`config.mk`:
```
export PLATFORM = ihp-sg13g2
export DESIGN_NAME = fetch_stage
export DESIGN_NICKNAME = d
export VERILOG_FILES = /design/src/rtl/fetch_stage_pkg.sv /design/src/rtl/fetch_skid_buffer.sv /design/src/rtl/fetch_stage.sv
export SDC_FILE = /design/constraint.sdc
export NUM_CORES = 1
export LEC_CHECK = 0
export ABC_AREA = 1
export BUFFER_PORTS_ARGS = -buffer_cell sg13g2_buf_2
export CAP_MARGIN = 20
export CELL_PAD_IN_SITES_DETAIL_PLACEMENT = 1
export CELL_PAD_IN_SITES_GLOBAL_PLACEMENT = 1
export CORE_UTILIZATION = 42
export CTS_CLUSTER_DIAMETER = 150
export DETAILED_ROUTE_END_ITERATION = 10
export PLACE_DENSITY_LB_ADDON = 0.1
export SYNTH_ARGS = -nofsm -noshare
export SYNTH_HDL_FRONTEND = slang
export SYNTH_SLANG_ARGS = --single-unit
```
`constraint.sdc`:
```
create_clock -name clk -period 3.25 [get_ports clk]
set_input_delay 0.1625 -clock clk [delete_from_list [all_inputs] [get_ports clk]]
set_output_delay 0.1625 -clock clk [all_outputs]
set_load 0.01 [all_outputs]
```
`src/rtl/fetch_stage_pkg.sv`:
```
// Shared definitions for the instruction fetch stage: NOP encoding, FSM states, default PC width.
package fetch_stage_pkg;

    localparam int          PC_WIDTH_DEF = 16;
    localparam logic [31:0] NOP_INSTR    = 32'h0000_0000;

    typedef enum logic [1:0] {
        S_FETCH  = 2'd0,
        S_WAIT   = 2'd1,
        S_HALTED = 2'd2
    } fetch_state_t;

endpackage

```
`src/rtl/fetch_skid_buffer.sv`:
```
// One-entry holding register for a fetch response that lands while IF/ID is stalled.
// Latency: captured value available the cycle after load; drained in one cycle.
// Backpressure: full flag tells the fetch FSM to stop issuing until the entry drains.
module fetch_skid_buffer
    import fetch_stage_pkg::*;
#(
    parameter int PC_WIDTH = PC_WIDTH_DEF
) (
    input  logic                clk,
    input  logic                rst,
    input  logic                clear,
    input  logic                load,
    input  logic                drain,
    input  logic [31:0]         load_instr,
    input  logic [PC_WIDTH-1:0] load_pc,
    output logic                full,
    output logic [31:0]         instr,
    output logic [PC_WIDTH-1:0] pc
);

    always_ff @(posedge clk) begin
        if (rst) begin
            full  <= 1'b0;
            instr <= NOP_INSTR;
            pc    <= '0;
        end else if (clear) begin
            full <= 1'b0;
        end else if (load) begin
            full  <= 1'b1;
            instr <= load_instr;
            pc    <= load_pc;
        end else if (drain) begin
            full <= 1'b0;
        end
    end

endmodule

```
`src/rtl/fetch_stage.sv`:
```
// Instruction fetch: owns the PC, issues one-at-a-time program-memory reads, drives IF/ID.
// Latency: request in cycle N, response at N+L, visible in IF/ID at N+L+1 (one per cycle at L=1).
// Backpressure: stall/flush hold off new requests; FETCH_SKID_BUFFER_EN keeps a stalled response instead of refetching.
module fetch_stage
    import fetch_stage_pkg::*;
#(
    parameter int                  PC_WIDTH     = PC_WIDTH_DEF,
    parameter logic [PC_WIDTH-1:0] RESET_VECTOR = '0
) (
    input  logic                clk,
    input  logic                rst,
    output logic [PC_WIDTH-1:0] pmem_addr,
    output logic                pmem_ren,
    input  logic [31:0]         pmem_rdata,
    input  logic                pmem_valid,
    input  logic                stall_fetch,
    input  logic                return_in_pipeline,
    input  logic                flush,
    input  logic                redirect,
    input  logic [PC_WIDTH-1:0] redirect_pc,
    input  logic                halt,
    output logic [31:0]         if_id_instruction,
    output logic [PC_WIDTH-1:0] if_id_pc,
    output logic                if_id_valid
);

    fetch_state_t        state_q, state_d;
    logic [PC_WIDTH-1:0] pc_q, pc_d, pc_inc;
    logic                discard_q, discard_d;
    logic [31:0]         instr_q, instr_d;
    logic [PC_WIDTH-1:0] ifid_pc_q, ifid_pc_d;
    logic                ifid_vld_q, ifid_vld_d;
    logic                hold, outstanding, still_pending, issue;

`ifdef FETCH_SKID_BUFFER_EN
    logic                sb_load, sb_drain, sb_clear, sb_full;
    logic [31:0]         sb_instr;
    logic [PC_WIDTH-1:0] sb_pc;

    fetch_skid_buffer #(.PC_WIDTH(PC_WIDTH)) u_skid (
        .clk        (clk),
        .rst        (rst),
        .clear      (sb_clear),
        .load       (sb_load),
        .drain      (sb_drain),
        .load_instr (pmem_rdata),
        .load_pc    (pc_q),
        .full       (sb_full),
        .instr      (sb_instr),
        .pc         (sb_pc)
    );
`endif

    // Flush kills IF/ID and, like a stall, must not consume a response into it.
    assign hold          = flush | stall_fetch | return_in_pipeline;
    assign outstanding   = (state_q == S_WAIT) | discard_q;
    assign still_pending = outstanding & ~pmem_valid;
    assign pc_inc        = pc_q + PC_WIDTH'(1);
    assign pmem_ren      = issue & ~rst;

    always_comb begin
        state_d    = state_q;
        pc_d       = pc_q;
        discard_d  = discard_q & ~pmem_valid;
        instr_d    = instr_q;
        ifid_pc_d  = ifid_pc_q;
        ifid_vld_d = ifid_vld_q;
        issue      = 1'b0;
        pmem_addr  = pc_q;
`ifdef FETCH_SKID_BUFFER_EN
        sb_load    = 1'b0;
        sb_drain   = 1'b0;
        sb_clear   = 1'b0;
`endif
        if (redirect) begin
            pc_d       = redirect_pc;
            instr_d    = NOP_INSTR;
            ifid_vld_d = 1'b0;
            discard_d  = still_pending;
            state_d    = still_pending ? S_WAIT : S_FETCH;
`ifdef FETCH_SKID_BUFFER_EN
            sb_clear   = 1'b1;
`endif
        end else if (halt) begin
            // Any in-flight response is swallowed by the discard flag while halted.
            instr_d    = NOP_INSTR;
            ifid_vld_d = 1'b0;
            discard_d  = still_pending;
            state_d    = S_HALTED;
`ifdef FETCH_SKID_BUFFER_EN
            sb_clear   = 1'b1;
`endif
        end else begin
            if (flush) begin
                instr_d    = NOP_INSTR;
                ifid_vld_d = 1'b0;
            end
            case (state_q)
                S_FETCH: begin
                    if (!hold) begin
`ifdef FETCH_SKID_BUFFER_EN
                        if (sb_full) begin
                            instr_d    = sb_instr;
                            ifid_pc_d  = sb_pc;
                            ifid_vld_d = 1'b1;
                            sb_drain   = 1'b1;
                        end else begin
                            issue   = 1'b1;
                            state_d = S_WAIT;
                        end
`else
                        issue   = 1'b1;
                        state_d = S_WAIT;
`endif
                    end
                end
                S_WAIT: begin
                    if (pmem_valid) begin
                        if (discard_q) begin
                            state_d = S_FETCH;
                        end else if (!hold) begin
                            instr_d    = pmem_rdata;
                            ifid_pc_d  = pc_q;
                            ifid_vld_d = 1'b1;
                            pc_d       = pc_inc;
                            issue      = 1'b1;
                            pmem_addr  = pc_inc;
                        end else begin
                            state_d = S_FETCH;
`ifdef FETCH_SKID_BUFFER_EN
                            sb_load = 1'b1;
                            pc_d    = pc_inc;
`endif
                        end
                    end
                end
                S_HALTED: begin
                end
                default: state_d = S_FETCH;
            endcase
        end
    end

    always_ff @(posedge clk) begin
        if (rst) begin
            state_q    <= S_FETCH;
            pc_q       <= RESET_VECTOR;
            discard_q  <= 1'b0;
            instr_q    <= NOP_INSTR;
            ifid_pc_q  <= '0;
            ifid_vld_q <= 1'b0;
        end else begin
            state_q    <= state_d;
            pc_q       <= pc_d;
            discard_q  <= discard_d;
            instr_q    <= instr_d;
            ifid_pc_q  <= ifid_pc_d;
            ifid_vld_q <= ifid_vld_d;
        end
    end

    assign if_id_instruction = instr_q;
    assign if_id_pc          = ifid_pc_q;
    assign if_id_valid       = ifid_vld_q;

endmodule

```
==> results of run 1 <==
[cell type report]
| class | instances | area [µm²] |
|---|---|---|
| fill | 1000 | 5519 |
| sequential | 68 | 3331 |
| multi-input combinational | 249 | 2175 |
| timing repair buffer | 173 | 1647 |
| tie | 68 | 493.5 |
| clock buffer | 17 | 391.9 |
| inverter | 48 | 268.5 |
| clock inverter | 12 | 65.32 |
[sequential cells by signal (all words and copies together), names as in the netlist]
signal	cells
discard_q	1
if_id_instruction	32
if_id_pc	16
if_id_valid	1
pc_q	16
state_q	2
[worst register-to-register path: stages, from the launching register on]
cell	delay, ns
dfrbpq_1	0.22
inv_4	0.04
nand3_1	0.13
nor2b_2	0.08
nand3_1	0.18
nor3_2	0.13
nand4_1	0.25
nor3_2	0.19
nand4_1	0.26
nor3_2	0.18
inv_1	0.09
nand2_1	0.05
nand3_1	0.10
a21oi_1	0.10
[per-layer routing]
| metal | up-vias | wire length (µm) |
|---|---|---|
| Metal4 | 3 | 191 |
| Metal5 | - | 7 |
| Metal3 | 43 | 6411 |
| Metal1 | 1757 | - |
| Metal2 | 1449 | 7998 |
[where the power goes]
group          total (mW)  internal, mW  switching [mW]
logic               0.111        0.0503          0.0611
clock network       0.622         0.381           0.240
registers            1.15          1.15         0.00771
[synthesized netlist by cell type (all sizes together)]
library cell / count
a21oi: 71
nand2: 71
dfrbpq: 68
nand3: 50
inv: 48
o21ai: 35
buf: 25
nor2: 9
nor3: 7
nand4: 2
and3: 1
nand2b: 1
nand3b: 1
nor2b: 1
tiehi: 1
[metrics by stage]
stage               total power, mW  util [%]  instances  worst slack, ns  hold WS (ns)
floorplan                     1.211         -        458            1.488        0.2597
global placement              1.257     54.75        587            1.201        0.2749
detailed placement            1.260     54.75        587            1.049        0.2798
CTS                           1.888     58.27        618           0.6839      0.001537
global route                  1.954     60.27        635           0.3905     0.0002304
finish                        1.887     60.27        635           0.6823       0.01582
[cells by family after synthesis]
group                  share of synthesized area [%]
flip-flops                                     55.77
AO/OA/AOI/OAI                                  16.19
AND/OR/NAND/NOR                                20.23
buffers and inverters                          7.685
other                                         0.1215
[worst max path at each step]
stage	start	to	slack, ns	cells past startpoint
detailed placement	pmem_valid	pmem_addr[15]	1.05	14
finish	state_q[1]	pmem_addr[15]	0.68	14
CTS	state_q[1]	pmem_addr[15]	0.68	14
global placement	flush	pmem_addr[15]	1.20	15
floorplan	state_q[1]	pmem_addr[15]	1.49	13
global route	state_q[1]	pmem_addr[15]	0.39	14
==> flow_summary.yaml, run 1 <==
logic_synthesis:
  synth_cell_types: 23
  synth_top_area_share_pct: 55.77
  yosysSeqAreaShare_pct: 55.77
  ys_top_cells_by_area: "dfrbpq_1 56%, a21oi_1 11%, nand2_1 8.5%, nand3_1 7.6%, o21ai_1 5.3%"
  ys_ff_latch: 68
  postSynthAreaPerCell_um2: 15.28
  yosys_warnings: 1
  netlist_area_um2: 5973
  syn_inst: 391
  synth_top_area_cell: "dfrbpq_1"
global_route:
  busiest_layer: "Metal2"
  grtUsagemetal3_pct: 13.14
  grt_use_total_pct: 8.334
  grt_pass1_vias: 3570
  grt_max_degree: 17
  antenna_found_initial: 0
  use_metal2_pct: 21.13
  grt_pass1_wl_mm: 22.48
  overflow: 0
  grt_use_metal4_pct: 0
pwr:
  power_leakage_nw: 319.1
  ir_drop_v: 0.003727
  powerDensity_nw_per_um2: 225.3
worst_hold_path:
  min_path_cells: 3
  min_from: "pmem_rdata[2]"
  hold_end: "if_id_instruction[2]"
  hold_class: "input port to flop"
detailed_routing:
  wl_mm: 14.61
  dr.pass1.iters: 4
  wire_per_inst_um: 23.00
  drt-initial-drc-count: 116
  drcViolationCount: 0
  viasPerCell: 5.121
  route.vias.total: 3252
  ant_nets: 0
setup_path:
  rr_worst_depth: 13
  path_class: "flop to primary output"
  slowest_delay_ns: 0.26
  cp-end-kind: "primary output"
  cp-start-kind: "flop"
  crit_buf_inv: 2
  worstPathRequired_ns: 3.09
  path_delay_family: "simple AND/OR/NAND/NOR gates"
  cp_cell_sequence: "inv_4, nand3_1, nor2b_2, nand3_1, nor3_2, nand4_1, nor3_2, nand4_1, nor3_2, nand2_2, nand2_1, nand3_1, o21ai_1, buf_2"
  cp_slowest_cell: "nand4_1"
  cp.arrival_ns: 2.41
  timing.rr.start: "state_q[1]"
  rr_endpoint: "pc_q[14]"
  critPathMaxFanout: 4
  rrSetupSlack_ns: 1.13
place:
  placedInstanceArea_um2: 7606
  io_buffers: 121
  place_hpwl_mm: 11.63
  gp_congestion: 0.5173
finish:
  drive_above_1_share_pct: 23.62
  syn_to_final_growth_pct: 40.19
  nets: 681
  diodes: 0
  mostFrequentLayoutCell: "buf_2"
  final_cell_mix: "121 x buf_2, 70 x nand2_1, 70 x a21oi_1, 68 x dfrbpq_1, 68 x tiehi"
  design_area_um2: 8373
cts:
  cts_resized: 0
  cts_max_path_buffers: 2
  clock-sinks: 68
  cts_buffers: 17
  tritoncts: "built"
  clock_latency_ns: 0.33
  cts_setup_buffers: 0
  cts_root_buf: "buf_4"
  hold_buffers: 2
  ctsHtreeMaxLevel: 4
  clk_pin_slew_ns: 0.03
floorplan:
  fp.dieW_um: 154.3
  initial_core_util_pct: 42.99
  rows: 31
  ioPinCount: 122
  num_tap_cells: 0
  fp.dieH_um: 154.3
  core-area_um2: 13890
  die_area_um2: 23790
timing:
  period_needed_ns: 2.568
  tightest_slew_ns: 0.2546
  setup_tns_ns: 0
  fin_worst_skew_ns: 0.003553
  drv_fanout: 1
  slew_viol_final: 0
  post-route-period-util_pct: 79.01
  hold_viol: 0
  relSlewSlack_pct: 89.84
  setup_viol: 0
  rsz0062_at_grt: "no"
  fmax_mhz: 389.5
outcome:
  violations: "fanout limit"
  status: "finished with violations"
job:
  max-cap-violations: 0
(Power assumes the default switching activity.)
==> run 2, diff against run 1 <==
- CORE_UTILIZATION: 42 -> 39
- clock period: 3.25 -> 2.45 ns (I/O delays scaled with it)
==> run 2 against run 1 <==
Compared with the run above:
- the flow still finishes with violations (fanout limit)
- clock skew is 0.0022 ns higher
- non-clock buffer count is 41 higher
- combinational power is 62% higher
- largest power group unchanged
==> flow_summary.yaml, run 2 (synthesized netlist as in run 1, its figures left out) <==
outcome:
  status: "finished with violations"
  violations: "fanout limit"
finish:
  fin_util_pct: 60.04
  syn_to_final_growth_pct: 50.00
  stdcell_count: 676
  diodes: 0
  fillers: 1043
  largest_reg_flops: 32
  drive_above_1_share_pct: 22.63
  nets: 722
  mostFrequentLayoutCell: "buf_2"
  final_cell_mix: "122 x buf_2, 70 x nand2_1, 70 x a21oi_1, 68 x tiehi, 67 x dfrbpq_1"
floorplan:
  fp.dieH_um: 158.8
  die_area_um2: 25200
  ioPinCount: 122
  num_tap_cells: 0
  fp.dieW_um: 158.8
  rows: 32
  initial_core_util_pct: 40.03
  core-area_um2: 14920
timing:
  hold_viol: 0
  tightest_slew_ns: 0.2181
  relSlewSlack_pct: 91.30
  holdWs_ns: 0.04623
  setup_viol: 0
  rsz0062_at_grt: "yes"
  drv_fanout: 1
  setup_tns_ns: 0
  post-route-period-util_pct: 94.72
  slew_viol_final: 0
  fmax_mhz: 430.9
  fin_worst_skew_ns: 0.005772
  period_needed_ns: 2.321
global_route:
  antenna_found_initial: 0
  grt_use_total_pct: 8.318
  grt_pass1_wl_mm: 24.12
  grt_pass1_vias: 3689
  grt_max_degree: 17
  overflow: 0
pwr:
  power_leakage_nw: 360.5
  ir_drop_v: 0.004432
  powerDensity_nw_per_um2: 283.5
place:
  dp.cells: 587
  place_hpwl_mm: 11.50
  io_buffers: 121
  gp_congestion: 0.5289
cts:
  tritoncts: "built"
  ctsHtreeMaxLevel: 4
  clock_latency_ns: 0.33
  clock-sinks: 68
  cts_root_buf: "buf_4"
  clk_pin_slew_ns: 0.03
  cts_max_path_buffers: 2
  cts_buffers: 17
setup_path:
  crit_buf_inv: 4
  critPathMaxFanout: 5
  path_delay_family: "simple AND/OR/NAND/NOR gates"
  timing.rr.start: "state_q[1]"
  rr_endpoint: "pc_q[13]"
  cp-end-kind: "primary output"
  slowest_delay_ns: 0.36
  cp_slowest_cell: "dlygate4sd3_1"
  cp_cell_sequence: "dlygate4sd3_1, buf_2, nor2_2, nor2b_2, nand3_1, nor3_2, nand4_1, nor3_2, nand4_1, nor3_2, buf_1, nand3_1, nand3_1, o21ai_1, buf_2"
  cp-start-kind: "input port"
  cp.arrival_ns: 2.20
  rr_worst_depth: 15
  worstPathRequired_ns: 2.33
  rrSetupSlack_ns: 0.54
  path_class: "input port to primary output"
detailed_routing:
  wl_metal4_um: 280
  wire_per_inst_um: 23.20
  ant_nets: 0
  wl_metal3_mm: 6.799
  drt-initial-drc-count: 138
  metal2_length_mm: 8.601
  drcViolationCount: 0
  route.vias.total: 3390
  viasPerCell: 5.015
  routed.top_layer: "Metal4"
  dr.pass1.iters: 4
  wl_mm: 15.68
job:
  max-cap-violations: 0
worst_hold_path:
  min_from: "pmem_valid"
  hold_class: "input port to flop"
  min_path_cells: 4
  hold_end: "discard_q"
## run 2: changes by cell type in the layout (fill, tap and decap cells not counted), sizes merged
cell         delta
buf            +10
dlygate4sd3    +31
## run 2: final cells by class
class	count	area, µm²	area share, %
clock inverter	12	65.32	0.7290
tie	68	493.5	5.508
clock buffer	17	391.9	4.374
inverter	48	268.5	2.997
multi-input combinational	249	2179	24.32
sequential	68	3333	37.20
timing repair buffer	214	2228	24.87
## run 2: worst register-to-register path, stage delays in order, from the launching register on
cell and delay, ns:
dfrbpq_2 0.21, inv_4 0.03, nand3_1 0.10, nor2b_2 0.09
nand3_1 0.16, nor3_2 0.14, nand4_1 0.21, nor3_2 0.14
nand4_1 0.16, buf_2 0.13, nor2_2 0.05, inv_1 0.05
nand2_1 0.04, nand3_1 0.10, buf_1 0.10, a21oi_1 0.06
## run 2: per-stage QoR
stage          setup WS, ns  area, µm²  power, mW
6_report             0.1293       8960      2.540
5_1_grt            -0.05534       8960      2.636
4_1_cts             0.08136       8854      2.559
3_5_place_dp         0.3548       7606      1.671
3_3_place_gp         0.4451       7606      1.667
2_1_floorplan        0.7277       6459      1.607
## run 2: worst max path at each step
stage,slack (ns),to,from,depth (start not counted)
after detailed placement,0.35,pmem_addr[15],state_q[1],14
after CTS,0.08,pmem_addr[15],state_q[1],14
final,0.13,pmem_addr[15],halt,15
after floorplan,0.73,pmem_addr[15],state_q[1],13
after global placement,0.45,pmem_addr[15],state_q[1],14
after global routing,-0.06,pmem_addr[15],state_q[1],14
## run 2: power by group
group	internal [mW]	switching (mW)	total, mW
registers	1.52	0.00914	1.53
logic	0.0930	0.0870	0.180
clock network	0.506	0.325	0.831
total	2.12	0.421	2.54
## run 2: repair_timing
item	CTS	global route
resized for setup	0	3
setup buffers	1	9
endpoints found under the setup margin	1	4
gates cloned	0	0
hold buffers	48	2
pin swaps	1	3
hold endpoints to repair	49	2
## run 2: metal layers
| metal | GRT usage, % | up-vias |
|---|---|---|
| Metal4 | 0.1070 | 0 |
| Metal1 | - | 1839 |
| Metal2 | 21.20 | 1509 |
| Metal5 | 0 | - |
| Metal3 | 12.96 | 42 |
